## src/rtl/mem_arbiter_if.sv

```systemverilog
// Cache-port and RAM-port bundle for mem_arbiter.
// A cache raises REN/WEN with address/data and holds them until its wait drops for one cycle;
// that low cycle completes one word, and dload/iload are valid only in that cycle.
interface mem_arbiter_if #(
    parameter int NCPU = 2
);
    logic [NCPU-1:0]    dREN;
    logic [NCPU-1:0]    dWEN;
    logic [NCPU*32-1:0] daddr;
    logic [NCPU*32-1:0] dstore;
    logic [NCPU-1:0]    dwait;
    logic [NCPU*32-1:0] dload;
    logic [NCPU-1:0]    iREN;
    logic [NCPU*32-1:0] iaddr;
    logic [NCPU-1:0]    iwait;
    logic [NCPU*32-1:0] iload;
    logic               ramREN;
    logic               ramWEN;
    logic [31:0]        ramaddr;
    logic [31:0]        ramstore;
    logic [31:0]        ramload;
    logic [1:0]         ramstate;
    logic               ram_err;

    modport slave (
        input  dREN, dWEN, daddr, dstore, iREN, iaddr, ramload, ramstate,
        output dwait, dload, iwait, iload, ramREN, ramWEN, ramaddr, ramstore, ram_err
    );

    modport master (
        output dREN, dWEN, daddr, dstore, iREN, iaddr, ramload, ramstate,
        input  dwait, dload, iwait, iload, ramREN, ramWEN, ramaddr, ramstore, ram_err
    );
endinterface

```

## src/rtl/mem_arbiter.sv

```systemverilog
// Round-robin arbiter of per-CPU dcache/icache word requests onto a single RAM port.
// A grant is held for up to BLOCK_WORDS words so block transfers never interleave.
module mem_arbiter #(
    parameter int NCPU        = 2,
    parameter int BLOCK_WORDS = 2,
    localparam int OW = (NCPU > 1) ? $clog2(NCPU) : 1,
    localparam int WW = $clog2(BLOCK_WORDS + 1)
) (
    input  logic          CLK,
    input  logic          nRST,
    mem_arbiter_if.slave  arb,
    output logic [1:0]    dbg_state,
    output logic [OW-1:0] dbg_owner,
    output logic [OW-1:0] dbg_d_rr,
    output logic [OW-1:0] dbg_i_rr,
    output logic [WW-1:0] dbg_wcnt
);
    typedef enum logic [1:0] {IDLE = 2'd0, DGNT = 2'd1, IGNT = 2'd2} state_t;

    localparam logic [1:0] RAM_ACCESS = 2'd2;
    localparam logic [1:0] RAM_ERROR  = 2'd3;

    state_t          state;
    logic [OW-1:0]   owner;
    logic [OW-1:0]   d_rr;
    logic [OW-1:0]   i_rr;
    logic [WW-1:0]   wcnt;
    logic            ram_err_q;
    logic [NCPU-1:0] d_req;
    logic            owner_req;
    logic            complete;
    logic            last_word;

    assign d_req = arb.dREN | arb.dWEN;

    // First requester found scanning rr, rr+1, ... modulo NCPU.
    function automatic logic [OW-1:0] pick(input logic [NCPU-1:0] req, input logic [OW-1:0] rr);
        logic [OW-1:0] sel;
        logic          found;
        sel   = rr;
        found = 1'b0;
        for (int k = 0; k < NCPU; k++) begin
            int idx;
            idx = (int'(rr) + k) % NCPU;
            if (!found && req[idx]) begin
                sel   = OW'(idx);
                found = 1'b1;
            end
        end
        return sel;
    endfunction

    function automatic logic [OW-1:0] next_of(input logic [OW-1:0] cur);
        return OW'((int'(cur) + 1) % NCPU);
    endfunction

    always_comb begin
        owner_req = 1'b0;
        case (state)
            DGNT:    owner_req = d_req[owner];
            IGNT:    owner_req = arb.iREN[owner];
            default: owner_req = 1'b0;
        endcase
        complete  = owner_req && (arb.ramstate == RAM_ACCESS);
        last_word = complete && (int'(wcnt) + 1 >= BLOCK_WORDS);
    end

    // RAM port and cache responses follow the current grant combinationally.
    always_comb begin
        arb.dwait    = '1;
        arb.iwait    = '1;
        arb.dload    = '0;
        arb.iload    = '0;
        arb.ramREN   = 1'b0;
        arb.ramWEN   = 1'b0;
        arb.ramaddr  = '0;
        arb.ramstore = '0;
        case (state)
            DGNT: begin
                arb.ramaddr               = arb.daddr[32*owner +: 32];
                arb.ramstore              = arb.dstore[32*owner +: 32];
                arb.ramWEN                = arb.dWEN[owner];
                arb.ramREN                = arb.dREN[owner] & ~arb.dWEN[owner];
                arb.dwait[owner]          = ~complete;
                arb.dload[32*owner +: 32] = arb.ramload;
            end
            IGNT: begin
                arb.ramaddr               = arb.iaddr[32*owner +: 32];
                arb.ramREN                = arb.iREN[owner];
                arb.iwait[owner]          = ~complete;
                arb.iload[32*owner +: 32] = arb.ramload;
            end
            default: ;
        endcase
    end

    always_ff @(posedge CLK or negedge nRST) begin
        if (!nRST) begin
            state     <= IDLE;
            owner     <= '0;
            d_rr      <= '0;
            i_rr      <= '0;
            wcnt      <= '0;
            ram_err_q <= 1'b0;
        end else begin
            if (state != IDLE && arb.ramstate == RAM_ERROR)
                ram_err_q <= 1'b1;
            case (state)
                IDLE: begin
                    if (|d_req) begin
                        state <= DGNT;
                        owner <= pick(d_req, d_rr);
                    end else if (|arb.iREN) begin
                        state <= IGNT;
                        owner <= pick(arb.iREN, i_rr);
                    end
                end
                DGNT, IGNT: begin
                    if (!owner_req || last_word) begin
                        state <= IDLE;
                        wcnt  <= '0;
                        if (state == DGNT) d_rr <= next_of(owner);
                        else               i_rr <= next_of(owner);
                    end else if (complete) begin
                        wcnt <= wcnt + 1'b1;
                    end
                end
                default: state <= IDLE;
            endcase
        end
    end

    assign arb.ram_err = ram_err_q;
    assign dbg_state   = state;
    assign dbg_owner   = owner;
    assign dbg_d_rr    = d_rr;
    assign dbg_i_rr    = i_rr;
    assign dbg_wcnt    = wcnt;
endmodule

```

## src/flat_wrapper.sv

```systemverilog
// flat-port wrapper written by rule: the top's interface ports become plain ports
module mem_arbiter_flat 
#(
    parameter int NCPU        = 2,
    parameter int BLOCK_WORDS = 2,
    localparam int OW = (NCPU > 1) ? $clog2(NCPU) : 1,
    localparam int WW = $clog2(BLOCK_WORDS + 1)
)
  (CLK, nRST, dbg_state, dbg_owner, dbg_d_rr, dbg_i_rr, dbg_wcnt, arb_dREN, arb_dWEN, arb_daddr, arb_dstore, arb_iREN, arb_iaddr, arb_ramload, arb_ramstate, arb_dwait, arb_dload, arb_iwait, arb_iload, arb_ramREN, arb_ramWEN, arb_ramaddr, arb_ramstore, arb_ram_err);
  mem_arbiter_if #(.NCPU(NCPU)) arb_i ();
  input  logic CLK;
  input  logic nRST;
  output logic [1:0] dbg_state;
  output logic [OW-1:0] dbg_owner;
  output logic [OW-1:0] dbg_d_rr;
  output logic [OW-1:0] dbg_i_rr;
  output logic [WW-1:0] dbg_wcnt;
  input wire logic [$bits(arb_i.dREN)-1:0] arb_dREN;
  input wire logic [$bits(arb_i.dWEN)-1:0] arb_dWEN;
  input wire logic [$bits(arb_i.daddr)-1:0] arb_daddr;
  input wire logic [$bits(arb_i.dstore)-1:0] arb_dstore;
  input wire logic [$bits(arb_i.iREN)-1:0] arb_iREN;
  input wire logic [$bits(arb_i.iaddr)-1:0] arb_iaddr;
  input wire logic [$bits(arb_i.ramload)-1:0] arb_ramload;
  input wire logic [$bits(arb_i.ramstate)-1:0] arb_ramstate;
  output wire logic [$bits(arb_i.dwait)-1:0] arb_dwait;
  output wire logic [$bits(arb_i.dload)-1:0] arb_dload;
  output wire logic [$bits(arb_i.iwait)-1:0] arb_iwait;
  output wire logic [$bits(arb_i.iload)-1:0] arb_iload;
  output wire logic [$bits(arb_i.ramREN)-1:0] arb_ramREN;
  output wire logic [$bits(arb_i.ramWEN)-1:0] arb_ramWEN;
  output wire logic [$bits(arb_i.ramaddr)-1:0] arb_ramaddr;
  output wire logic [$bits(arb_i.ramstore)-1:0] arb_ramstore;
  output wire logic [$bits(arb_i.ram_err)-1:0] arb_ram_err;
  assign arb_i.dREN = arb_dREN;
  assign arb_i.dWEN = arb_dWEN;
  assign arb_i.daddr = arb_daddr;
  assign arb_i.dstore = arb_dstore;
  assign arb_i.iREN = arb_iREN;
  assign arb_i.iaddr = arb_iaddr;
  assign arb_i.ramload = arb_ramload;
  assign arb_i.ramstate = arb_ramstate;
  assign arb_dwait = arb_i.dwait;
  assign arb_dload = arb_i.dload;
  assign arb_iwait = arb_i.iwait;
  assign arb_iload = arb_i.iload;
  assign arb_ramREN = arb_i.ramREN;
  assign arb_ramWEN = arb_i.ramWEN;
  assign arb_ramaddr = arb_i.ramaddr;
  assign arb_ramstore = arb_i.ramstore;
  assign arb_ram_err = arb_i.ram_err;
  mem_arbiter #(.NCPU(NCPU), .BLOCK_WORDS(BLOCK_WORDS)) u_core (.CLK(CLK), .nRST(nRST), .arb(arb_i), .dbg_state(dbg_state), .dbg_owner(dbg_owner), .dbg_d_rr(dbg_d_rr), .dbg_i_rr(dbg_i_rr), .dbg_wcnt(dbg_wcnt));
endmodule
```

## config.mk

```make
export PLATFORM = asap7
export DESIGN_NAME = mem_arbiter_flat
export DESIGN_NICKNAME = d
export VERILOG_FILES = /design/src/rtl/mem_arbiter_if.sv /design/src/rtl/mem_arbiter.sv /design/src/flat_wrapper.sv
export SDC_FILE = /design/constraint.sdc
export NUM_CORES = 1
export LEC_CHECK = 0
export BUFFER_PORTS_ARGS = -buffer_cell BUFx3_ASAP7_75t_R
export CORE_AREA = 0.8 0.8 14.4 14.6
export CORNER = BC
export DETAILED_ROUTE_END_ITERATION = 6
export DIE_AREA = 0 0 15.2 15.4
export PLACE_DENSITY = 0.72
export SETUP_SLACK_MARGIN = 40.0
export SLEW_MARGIN = 20
export SYNTH_ARGS = -nofsm -noshare
export SYNTH_HDL_FRONTEND = slang
export SYNTH_SLANG_ARGS = --single-unit
```

## constraint.sdc

```tcl
# times in ps, capacitances in fF
create_clock -name CLK -period 210 [get_ports CLK]
set_input_delay 31.5 -clock CLK [delete_from_list [all_inputs] [get_ports CLK]]
set_output_delay 31.5 -clock CLK [all_outputs]
set_load 2 [all_outputs]
```

== After elaboration in Yosys (flattened, before gate mapping) ==
Index checks and enable logic that the tools add are counted.
Word-level totals
  flip-flop bits (word level): 8
  input port bits: 234
  output and inout port bits: 206
  word-level logic and storage cells: 108
Operators by class
  add/sub/neg operators: 6
  $lt $le $gt $ge: 7
  equality and inequality tests: 6
  shift operators: 5
  multiplexer cells: 46
  bitwise gates (word level): 10
  reduce and logical (&&, ||, !) cells: 22
Operator list (number)
  $shiftx A64 B7 Y32: 3
  $mux W64: 2
  $and A64 B64 Y64: 1
  $pmux W32 S2: 1
  $shift A32 B34 Y64 const A: 1
  $shiftx A32 B34 Y64: 1
  $neg A6 Y34: 1
  $ge A32 B3 Y1 const B: 1
  $mux W32: 1
  $mux W1: 31
  $mux W2: 7
  $eq A2 B2 Y1 const B: 3
  $logic_and A1 B1 Y1: 6
  $lt A1 B2 Y1 const B: 3
  $lt A2 B3 Y1 const B: 2
  $reduce_and A2 Y1: 3
  $reduce_and A3 Y1: 2
  $reduce_bool A2 Y1: 3
  $reduce_or A2 Y1: 3
  $or A2 B2 Y2: 2
  $pmux W1 S2: 2
  $pmux W2 S2: 1
  $add A1 B1 Y1 const B: 3
  $add A2 B1 Y3 const B: 1
  13 further kinds: 18

== Depth between registers and ports, before layout ==
Gate-level depths: netlist of the first run.
  word-level depth: 11
  gate-level depth with buffers: 6
  gate-level depth less buffers: 4

== Worst setup path after synthesis of the first run ==
Ideal clock, no wire load.
  path type: reg2out
  start point: register u_core.owner (netlist: u_core.dbg_owner)
  end point: output port arb_ramstore[26]
  arrival: 136.6 ps
  required time: 178.5 ps
  path slack: 41.9 ps
  cell stages (with the launch flop): 7
  buffers on the path: 3
  cell sequence: DFFASRHQNx1 BUFx6f BUFx12f BUFx3 AND2x2 AO21x1 AND2x2
On the way
  cells in the longest elaborated chain, start to end: 2
RTL lines
  from (decl): line mem_arbiter.sv:24  | logic [OW-1:0] owner;
  from (signal assigned): line mem_arbiter.sv:112  | owner <= pick(d_req, d_rr);
  from (signal assigned): line mem_arbiter.sv:115  | owner <= pick(arb.iREN, i_rr);
  $shiftx A64 B7 Y32: line mem_arbiter.sv:81  | arb.ramstore = arb.dstore[32*owner +: 32];
  $mux W32: line mem_arbiter.sv:78  | case (state)
  to (decl): line flat_wrapper.sv:33  | output wire logic [$bits(arb_i.ramstore)-1:0] arb_ramstore;
Every way passes these cells.

== Worst setup path in the final report of the first run ==
  start point: register u_core.owner (netlist: u_core.dbg_owner)
  end point: output port arb_ramREN
On the way
  cells in the longest elaborated chain, start to end: 5
  elaborated cells between the ends (all ways): 9
  those cells by class: mux: 7; bitwise: 2
RTL lines
  $mux W1 (implied by the code) (2 in series): line mem_arbiter.sv:83  | arb.ramREN = arb.dREN[owner] & ~arb.dWEN[owner];
  $not A1 Y1: line mem_arbiter.sv:83
  $and A1 B1 Y1: line mem_arbiter.sv:83
  $pmux W1 S2 (*): line mem_arbiter.sv:78
  to (decl): line flat_wrapper.sv:30  | output wire logic [$bits(arb_i.ramREN)-1:0] arb_ramREN;
Every way passes the cells marked *; elsewhere a longest branch is shown, timed or not. The select of a mux whose other input is x is not followed.

==> run metrics, run 1 <==
status finished, violations left; violated checks setup timing; DRC 0; routed length per instance 2.33 um; Period minus WS final 233 ps; worst rel slew slack 84.1%; crit path DAT 201 ps; TritonCTS clock tree built; core area 187 um^2; register area 3.03 um^2; P_leak 91.2 nW; CP max FO 6; CP Data Required Time 179 ps; post-DR vias/cell 6.50; H-tree Lvls 1; simple-gate share of the synthesized area 50.3%; drt total wl 2.58 mm; antenna fix cells 0; power density over cell area 33,600 mW/mm^2; crit end category output port; crit path cell chain BUFx3 > BUFx6f > AND2x4 > AO21x1 > AND2x2 > AO21x1 > BUFx3; post-synthesis adder-cell area fraction 0%; drt pass-1 iters 4; residual overflow from global routing 0; die footprint 234 um^2; Max Freq 4290 MHz; num rows 51; final layout net count 1,239; CTS buffer count 3; Mapped Area 51.4 um^2; setup tns final -2509 ps; largest net degree at the start of global routing 43; GR Util All Layers 12.1%; CP Launch Type flip-flop; CP top delay family buffers and inverters; # Max-Cap Violations 0; die width 15.2 um; Starting Density 27.5%; IO Port Bufs 439; sequential share of power 2.6%; clock latency on the worst-skew pair 35 ps; first-pass GRT wire length 3.65 mm; Die Ht 15.4 um; synth warn 1; final period utilization 111%; worst slew pin tran 51.0 ps; clock share of power 1.5%; endpoints failing hold 0; post-route setup slack -22.8 ps; xor/xnor share of the synthesized area 0.312%; Max Transition Viols Final 0; CTS Root Cell BUFx4; largest family of logic cells by synthesized area simple AND/OR/NAND/NOR gates; via count 7,178; Post-Synthesis Cells 522; Final Skew 1.27 ps; synthesis-to-finish area growth 111%; max incr delay on CP 42 ps; unrepaired setup endpoints after global routing yes; CP Class flip-flop to output port; worst path buffer plus inverter count 3; Hold WC Path Type input port to asynchronous set/reset pin; syn_area_per_cell 0.0984 um^2; VDD IR-drop max 0.00764 V; flops & latches, synth 8; count of cell types in the netlist 30; DRT iter0 DRCs 147; Comb pwr share 95.9%; switching pwr 1.44 mW; share of cells above drive strength 1 77.0%; DP HPWL 1.85 mm; I/O pins 440; routability cong. 0.602; clk buf depth 2; post-synthesis compound-gate area fraction 30.4%; slowest CP cell DFFASRHQNx1; fillcell total 936; antenna-violating nets left 0; Multi-input gate area 46.5 um^2; switching share of total power 39.5%; vias in the first global route 6,747; clk slew on worst S/H paths 11 ps; total chip power 3.65 mW; Pint 2.21 mW; sequential area share after synthesis 5.90%; CTS sink cnt 8; final setup vio count 198
[routing by layer]
metal,wire length (um),global-route usage [%],up-vias
M3,1150,23.1,692
M1,-,-,2753
M5,202,4.92,2
M7,0,0,-
M2,856,26.1,3488
M4,364,5.16,241
M6,0,0,2
[logic make-up (layout without fill, tap and decap cells)]
| family | count (synthesis) | in the layout |
|---|---|---|
| AND/OR/NAND/NOR | 290 | 295 |
| AO/OA/AOI/OAI | 151 | 151 |
| buffers and inverters | 71 | 540 |
| flip-flops | 8 | 8 |
| other | 1 | 8 |
| XOR/XNOR | 1 | 1 |
[power by group through the flow]
stage                     Clock (mW)  Sequential [mW]  Combinational, mW
after CTS                     0.0544           0.0936               3.19
after floorplan                    0           0.0919               1.82
after detailed placement           0            0.103               2.61
after global placement             0            0.103               2.60
final                         0.0556           0.0934               3.50
after global routing          0.0577           0.0947               3.62
[worst register-to-register path: stages (launching register included)]
cell         delay (ps)
DFFASRHQNx1          60
INVx4                16
BUFx6f               16
BUFx6f               12
AND2x4               16
BUFx6f               13
AO32x1               18
OA21x2               16
[synth_stat cells]
cell | count | area, um^2
TIEHIx1 | 1 | 0.0437
AOI22x1 | 1 | 0.146
AO21x1 | 102 | 8.92
AO22x2 | 32 | 4.67
BUFx12f | 4 | 1.05
OA21x2 | 6 | 0.612
XOR2x2 | 1 | 0.160
OA22x2 | 1 | 0.146
BUFx4f | 6 | 0.700
BUFx2 | 25 | 1.82
NAND2x1 | 8 | 0.700
AND2x4 | 2 | 0.292
INVx4 | 3 | 0.262
AND3x2 | 21 | 2.14
OR4x1 | 2 | 0.204
DFFASRHQNx1 | 8 | 3.03
INVx1 | 10 | 0.437
AOI21x1 | 4 | 0.467
OR3x1 | 4 | 0.350
BUFx6f | 7 | 1.02
AND3x1 | 78 | 6.82
OA211x2 | 1 | 0.117
NOR2x1 | 2 | 0.175
AOI211x1 | 1 | 0.175
BUFx3 | 16 | 1.40
AO32x1 | 2 | 0.233
AND4x1 | 1 | 0.102
OAI21x1 | 1 | 0.117
AND2x2 | 169 | 14.8
OR2x2 | 3 | 0.262
[repair_timing]
action | 4_1_cts | 5_1_grt
gates resized for setup | 152 | 97
cloned | 21 | 7
setup endpoints to repair | 199 | 206
setup buffers | 27 | 6
pin swaps | 39 | 58
hold buffers | 1 | 0
hold endpoints to repair | 8 | 0
[final cells by class]
class	instances	share of cell area (%)
Multi-Input combinational cell	447	42.8
Timing Repair Buffer	523	50.3
Tap cell	102	2.74
Timing Repair inverter	1	0.0805
Tie cell	8	0.322
Inverter	13	0.658
Sequential cell	8	2.79
Clock buffer	3	0.282
[per-stage QoR]
stage | area [um^2] | instances | hold slack (ps) | util [%] | worst slack (ps)
4_1_cts | 103 | 1092 | 2.95 | 55.0 | -16.6
2_1_floorplan | 51.7 | 529 | 14.6 | - | 41.9
3_5_place_dp | 90.6 | 1040 | 35.8 | 48.5 | 6.44
3_3_place_gp | 90.6 | 1040 | 35.3 | 48.5 | 9.47
6_report | 109 | 1105 | 2.58 | 58.2 | -22.8
5_1_grt | 109 | 1105 | 3.45 | 58.2 | -28.3
[cell usage in the layout (no fill, tap or decap), types with 2 or more instances in the layout]
cell type and count:
BUFx4f 7, TIEHIx1 8, BUFx4 3, AOI21x1 4, OA21x2 6, INVx1 10
AND3x1 78, DFFASRHQNx1 8, AO21x1 102, OR2x2 3, AO22x2 32, OR3x1 4
BUFx3 415, NOR2x1 2, BUFx6f 75, AO32x1 2, AND3x2 16, BUFx12f 24
NAND2x1 7, OR4x1 2, AND2x4 66, AND3x4 5, INVx4 3, AND2x6 2
AND2x2 108
[worst paths after layout]
kind	from	to	slack, ps	depth (start not counted)
hold / removal	nRST	u_core.dbg_state[1]$_DFFE_PN0P_	3	2
max in group asynchronous	nRST	u_core.dbg_state[0]$_DFFE_PN0P_	196	2
setup / recovery	u_core.dbg_owner$_DFFE_PN0P_	arb_ramREN	-23	7
hold reg to reg	u_core.arb.ram_err$_DFFE_PN0P_	u_core.arb.ram_err$_DFFE_PN0P_	38	1
setup reg to reg	u_core.dbg_state[1]$_DFFE_PN0P_	u_core.dbg_wcnt[1]$_DFFE_PN0P_	28	7
min in group CLK	arb_ramstate[0]	u_core.arb.ram_err$_DFFE_PN0P_	12	3
[sequential cells by signal, summed over array words and instances (netlist names)]
register            flops
u_core.dbg_state        2
u_core.dbg_wcnt         2
u_core.dbg_owner        1
u_core.arb.ram_err      1
u_core.dbg_d_rr         1
u_core.dbg_i_rr         1
No activity file was read; power rests on OpenSTA's default activity.
==> run 2: changes to the inputs <==
==> constraint.sdc (replaced) <==
# times in ps, capacitances in fF
create_clock -name CLK -period 210 [get_ports CLK]
set_input_delay 10.5 -clock CLK [delete_from_list [all_inputs] [get_ports CLK]]
set_output_delay 10.5 -clock CLK [all_outputs]
set_load 2 [all_outputs]
==> run 2 against run 1 <==
  * The flow still finishes with violations (setup timing)
  * Largest cell class unchanged
  * Clock skew down 0.37 ps
  * Hold slack better by 1.6 ps
  * Critical path depth shrank 1
  * Cell area decreased by 6.3%
==> run metrics, run 2 (synthesized netlist as in run 1, its figures left out) <==
unrepaired setup endpoints after global routing yes (unchanged); worst rel slew slack 85.6% (was 84.1%); # Max-Cap Violations 0 (unchanged); max incr delay on CP 42 ps (about the same); CTS Root Cell BUFx4 (unchanged); first-pass GRT wire length 3.41 mm (was 3.65 mm); clk buf depth 2 (unchanged); clock share of power 1.7% (was 1.5%); DRC 0 (unchanged); num rows 51 (unchanged); DP Area 89.7 um^2 (was 90.6 um^2); antenna fix cells 0 (unchanged); power density over cell area 32,200 mW/mm^2 (was 33,600 mW/mm^2); DP HPWL 1.80 mm (was 1.85 mm); slowest CP cell DFFASRHQNx1 (unchanged); routability cong. 0.593 (was 0.602); register-to-register setup slack 30 ps (was 28 ps); CTS buffer count 3 (unchanged); GR Util All Layers 11.2% (was 12.1%); setup tns final -313 ps (was -2509 ps); endpoints failing hold 0 (unchanged); die width 15.2 um (unchanged); share of cells above drive strength 1 76.7% (was 77.0%); violated checks setup timing (unchanged); final period utilization 104% (was 111%); CTS sink cnt 8 (unchanged); post-route setup slack -8.99 ps (was -22.8 ps); worst r2r path cells 7 (unchanged); crit path DAT 208 ps (was 201 ps); Comb pwr share 95.4% (was 95.9%); via count 7,069 (was 7,178); Worst R2R End u_core.dbg_wcnt[1]$_DFFE_PN0P_ (unchanged); CP Launch Type flip-flop (unchanged); DRT iter0 DRCs 129 (was 147); CP max FO 33 (was 6); commonest non-fill, non-tap cell in the layout BUFx3 (unchanged); clock latency on the worst-skew pair 35 ps (about the same); post-route cell area 102 um^2 (was 109 um^2); vias in the first global route 6,340 (was 6,747); crit path launch u_core.dbg_owner$_DFFE_PN0P_ (unchanged); die footprint 234 um^2 (unchanged); CP Data Required Time 200 ps (was 179 ps); Pint 1.93 mW (was 2.21 mW); IO Port Bufs 439 (unchanged); switching pwr 1.34 mW (was 1.44 mW); residual overflow from global routing 0 (unchanged); Hold WC Path Type input port to flip-flop (was input port to asynchronous set/reset pin); switching share of total power 41.0% (was 39.5%); post-DR vias/cell 6.50 (about the same); DP Cell Count 1,031 (was 1,040); Starting Density 27.5% (unchanged); final setup vio count 66 (was 198); Max Transition Viols Final 0 (unchanged); status finished, violations left (unchanged); worst path buffer plus inverter count 4 (was 3); final cell count without fillers 1,088 (was 1,105); P_leak 82.8 nW (was 91.2 nW); CP top delay family buffers and inverters (unchanged); largest net degree at the start of global routing 49 (was 43); routed length per instance 2.26 um (was 2.33 um); Levels on crit path 6 (was 7); antenna-violating nets left 0 (unchanged); reg2reg start u_core.dbg_owner$_DFFE_PN0P_ (was u_core.dbg_state[1]$_DFFE_PN0P_); TritonCTS clock tree built (unchanged); commonest non-fill, non-tap cells in the layout BUFx3, AND2x2, AO21x1 (unchanged); core area 187 um^2 (unchanged); clk slew on worst S/H paths 10 ps (was 11 ps); CP Class flip-flop to output port (unchanged); VDD IR-drop max 0.00819 V (was 0.00764 V); Period minus WS final 219 ps (was 233 ps); Die Ht 15.4 um (unchanged); final layout net count 1,222 (was 1,239); Final Skew 0.900 ps (was 1.27 ps); synthesis-to-finish area growth 98.2% (was 111%); I/O pins 440 (unchanged); drt pass-1 iters 3 (was 4); Setup crit end arb_dload[51] (was arb_ramREN); crit path cell chain BUFx6f > INVx6 > AND3x2 > BUFx10 > AND2x2 > BUFx3 (was BUFx3 > BUFx6f > AND2x4 > AO21x1 > AND2x2 > AO21x1 > BUFx3); total chip power 3.28 mW (was 3.65 mW); worst slew pin tran 46.0 ps (was 51.0 ps); crit end category output port (unchanged); drt total wl 2.46 mm (was 2.58 mm); sequential share of power 2.9% (was 2.6%); H-tree Lvls 1 (unchanged); Max Freq 4570 MHz (was 4290 MHz)
[run 2: changes by cell type in the layout (fill, tap and decap cells not counted), sizes merged]
| cell | change |
|---|---|
| AND2 | -2 |
| BUF | -14 |
| INV | -1 |
[run 2: final cells by class]
class | count | area (um^2)
Fill cell | 983 | 84.8
Timing Repair Buffer | 509 | 49.9
Multi-Input combinational cell | 445 | 44.5
Sequential cell | 8 | 3.03
Tap cell | 102 | 2.97
Inverter | 13 | 0.729
Tie cell | 8 | 0.350
Clock buffer | 3 | 0.306
[run 2: worst min-delay path by stage]
stage                          from                             end  slack [ps]  cells after the start
floorplan                      nRST  u_core.arb.ram_err$_DFFE_PN0P_          -6                      0
global placement               nRST  u_core.arb.ram_err$_DFFE_PN0P_          13                      1
detailed placement             nRST  u_core.dbg_wcnt[0]$_DFFE_PN0P_          14                      1
CTS                 arb_ramstate[1]  u_core.arb.ram_err$_DFFE_PN0P_           4                      4
global route        arb_ramstate[1]  u_core.arb.ram_err$_DFFE_PN0P_           6                      4
finish              arb_ramstate[1]  u_core.arb.ram_err$_DFFE_PN0P_           4                      4
[run 2: what timing repair did]
item	4_1_cts	5_1_grt
gates resized for setup	44	68
cloned	5	17
endpoints found under the setup margin	205	203
hold buffers	6	0
pin swaps	26	39
setup buffers	8	18
hold endpoints to repair	10	0
[run 2: power by group through the flow]
stage / Combinational, mW / Clock, mW / Sequential [mW]
floorplan: 1.82 / 0 / 0.0919
global route: 3.23 / 0.0572 / 0.0973
CTS: 2.85 / 0.0539 / 0.0975
global placement: 2.58 / 0 / 0.109
finish: 3.13 / 0.0543 / 0.0959
detailed placement: 2.58 / 0 / 0.109
[run 2: metrics by stage]
step / hold WS, ps / utilization [%] / setup WS [ps]
after floorplan: -6.40 / - / 62.9
after global placement: 13.3 / 48.1 / 10.4
after detailed placement: 14.3 / 48.1 / 10.0
after CTS: 4.11 / 50.8 / 0.954
after global routing: 6.44 / 54.6 / -12.9
final: 4.21 / 54.6 / -8.99
[run 2: routing by layer]
layer	global-route usage [%]	wire length, um	vias up
M7	0	0	-
M6	0	0	4
M5	5.26	205	8
M4	4.17	310	252
M3	20.8	1100	646
M2	24.6	845	3442
M1	-	-	2717
[run 2: worst min-delay path: cells and delay by family]
family | cells | cell delay [ps]
and+or+nand+nor | 1 | 8
buffers and inverters | 2 | 25
AOI/OAI and AO/OA | 1 | 6
==> run 3: changes to the inputs <==
--- a/config.mk
+++ b/config.mk
@@ -10,7 +10,7 @@
 export CORNER = BC
 export DETAILED_ROUTE_END_ITERATION = 6
 export DIE_AREA = 0 0 15.2 15.4
-export PLACE_DENSITY = 0.72
+export PLACE_DENSITY = 0.76
 export SETUP_SLACK_MARGIN = 40.0
 export SLEW_MARGIN = 20
 export SYNTH_ARGS = -nofsm -noshare
==> run 3 against run 2 <==
  * The run still ends with setup timing unresolved
  * Final cell count grew 3.1%
  * Die area is the same
  * Total power grew 18%
  * Global-route usage grew 0.44 points
  * Hold slack gained 0.54 ps
  * Count of clock-buffer cells in the layout is the same
  * Core utilization grew 3.6 points
  * Fmax grew 1.6%
  * First-iteration DRC count grew 13%
  * Register-to-register slack lost 17 ps
  * Combinational power grew 18%
  * Non-clock buffer count grew 33
  * Critical path type unchanged
  * Largest power group unchanged
==> run metrics, run 3 (synthesized netlist as in run 1, its figures left out) <==
commonest non-fill, non-tap cell in the layout BUFx3 (unchanged); drt pass-1 iters 4 (was 3); routed length per instance 2.38 um (was 2.26 um); final setup vio count 53 (was 66); drt total wl 2.67 mm (was 2.46 mm); final period utilization 103% (was 104%); crit path DAT 205 ps (was 208 ps); antenna fix cells 0 (unchanged); residual overflow from global routing 0 (unchanged); # Max-Cap Violations 0 (unchanged); Final Skew 0.707 ps (was 0.900 ps); Die Ht 15.4 um (unchanged); CP max FO 8 (was 33); antenna-violating nets left 0 (unchanged); max incr delay on CP 50 ps (was 42 ps); CP Class flip-flop to output port (unchanged); Period minus WS final 216 ps (was 219 ps); endpoints failing hold 0 (unchanged); DP Cell Count 1,031 (unchanged); Fin Hold WS 4.76 ps (was 4.21 ps); num rows 51 (unchanged); final cell count without fillers 1,122 (was 1,088); TritonCTS clock tree built (unchanged); I/O pins 440 (unchanged); crit end category output port (unchanged); CTS buffer count 3 (unchanged); Hold WC Path Type input port to flip-flop (unchanged); clk slew on worst S/H paths 9 ps (was 10 ps); first-pass GRT wire length 3.52 mm (was 3.41 mm); post-route cell area 109 um^2 (was 102 um^2); Max Freq 4640 MHz (was 4570 MHz); synthesis-to-finish area growth 111% (was 98.2%); slowest CP cell DFFASRHQNx1 (unchanged); post-DR vias/cell 6.62 (was 6.50); CTS Root Cell BUFx4 (unchanged); clk buf depth 2 (unchanged); CTS sink cnt 8 (unchanged); DP HPWL 1.79 mm (was 1.80 mm); Max Transition Viols Final 0 (unchanged); crit path cell chain BUFx6f > BUFx24 > BUFx6f > BUFx12f > BUFx4 > AND3x1 > BUFx3 (was BUFx6f > INVx6 > AND3x2 > BUFx10 > AND2x2 > BUFx3); core area 187 um^2 (unchanged); violated checks setup timing (unchanged); worst path buffer plus inverter count 6 (was 4); share of cells above drive strength 1 77.3% (was 76.7%); clock latency on the worst-skew pair 34 ps (was 35 ps); final layout net count 1,256 (was 1,222); die footprint 234 um^2 (unchanged); H-tree Lvls 1 (unchanged); CP Data Required Time 200 ps (about the same); P_leak 89.4 nW (was 82.8 nW); die width 15.2 um (unchanged); unrepaired setup endpoints after global routing yes (unchanged); vias in the first global route 6,656 (was 6,340); Top cell by count, worst path BUFx6f; post-route setup slack -5.50 ps (was -8.99 ps); via count 7,429 (was 7,069); DRT iter0 DRCs 146 (was 129); status finished, violations left (unchanged); GR Util All Layers 11.6% (was 11.2%); IO Port Bufs 439 (unchanged); power density over cell area 35,500 mW/mm^2 (was 32,200 mW/mm^2); total chip power 3.85 mW (was 3.28 mW); dpl ws 3.57 ps (was 10.0 ps); routability cong. 0.614 (was 0.593); CP Launch Type flip-flop (unchanged); DRC 0 (unchanged); Starting Density 27.5% (unchanged); commonest non-fill, non-tap cells in the layout BUFx3, AND2x2, AO21x1 (unchanged); VDD IR-drop max 0.00734 V (was 0.00819 V); largest net degree at the start of global routing 61 (was 49); worst rel slew slack 85.5% (was 85.6%); CP top delay family buffers and inverters (unchanged); worst slew pin tran 46.3 ps (was 46.0 ps); DP Area 89.8 um^2 (was 89.7 um^2)
==> run 3: cell types whose count changed in the layout (fill, tap and decap cells not counted), sizes merged <==
cell	change
AND3	+1
INV	+1
BUF	+33
AND2	-1
==> run 3: per-layer routing <==
layer / global-route usage (%) / share of wire [%] / vias to the layer above / routed length (um)
M1: - / - / 2786 / -
M2: 25.3 / 34 / 3635 / 912
M3: 21.5 / 43 / 750 / 1150
M4: 4.72 / 15 / 250 / 388
M5: 5.56 / 8.4 / 4 / 224
M6: 0 / 0 / 4 / 0
M7: 0 / 0 / - / 0
==> run 3: power by group <==
part / total, mW / leakage, nW / internal (mW) / switching (mW)
clock network: 0.0535 / 0.228 / 0.0340 / 0.0196
registers: 0.0959 / 0.926 / 0.0774 / 0.0185
logic: 3.70 / 88.3 / 2.25 / 1.45
==> run 3: timing repair <==
item | CTS | global route
gates cloned | 15 | 26
endpoints found under the hold margin | 10 | 0
endpoints found under the setup margin | 204 | 203
resized for setup | 60 | 108
pin swaps | 35 | 40
hold buffers | 6 | 0
setup buffers | 22 | 19
==> run 3: path summary, 6_finish.rpt <==
path                                                      from                        endpoint  slack (ps)  cells after the start
min in group asynchronous                                 nRST  u_core.arb.ram_err$_DFFE_PN0P_           8                      4
worst max register to register    u_core.dbg_owner$_DFFE_PN0P_  u_core.dbg_wcnt[1]$_DFFE_PN0P_          13                      8
max in group asynchronous                                 nRST     u_core.dbg_i_rr$_DFFE_PN0P_         191                      4
worst max-delay path              u_core.dbg_owner$_DFFE_PN0P_                   arb_dload[29]          -6                      7
worst min-delay path                           arb_ramstate[1]  u_core.arb.ram_err$_DFFE_PN0P_           5                      4
worst min register to register  u_core.arb.ram_err$_DFFE_PN0P_  u_core.arb.ram_err$_DFFE_PN0P_          38                      1
==> run 3: final cells by class <==
type | instances | area (um^2)
sequential | 8 | 3.03
timing repair buffer | 542 | 56.7
fill | 940 | 78.1
timing repair inverter | 1 | 0.146
tap | 102 | 2.97
tie | 8 | 0.350
inverter | 13 | 0.758
multi-input combinational | 445 | 44.4
clock buffer | 3 | 0.306
==> run 3: worst min-delay path, stage by stage <==
cell and delay [ps]:
BUFx3 12, NAND2x1 8, BUFx2 13, OAI21x1 6
==> run 3: metrics by stage <==
stage	setup TNS [ps]	utilization, %
final	-112	58.2
after global routing	-573	58.2
after CTS	-17.0	52.4
after detailed placement	0	48.1
after global placement	0	48.1
after floorplan	0	-
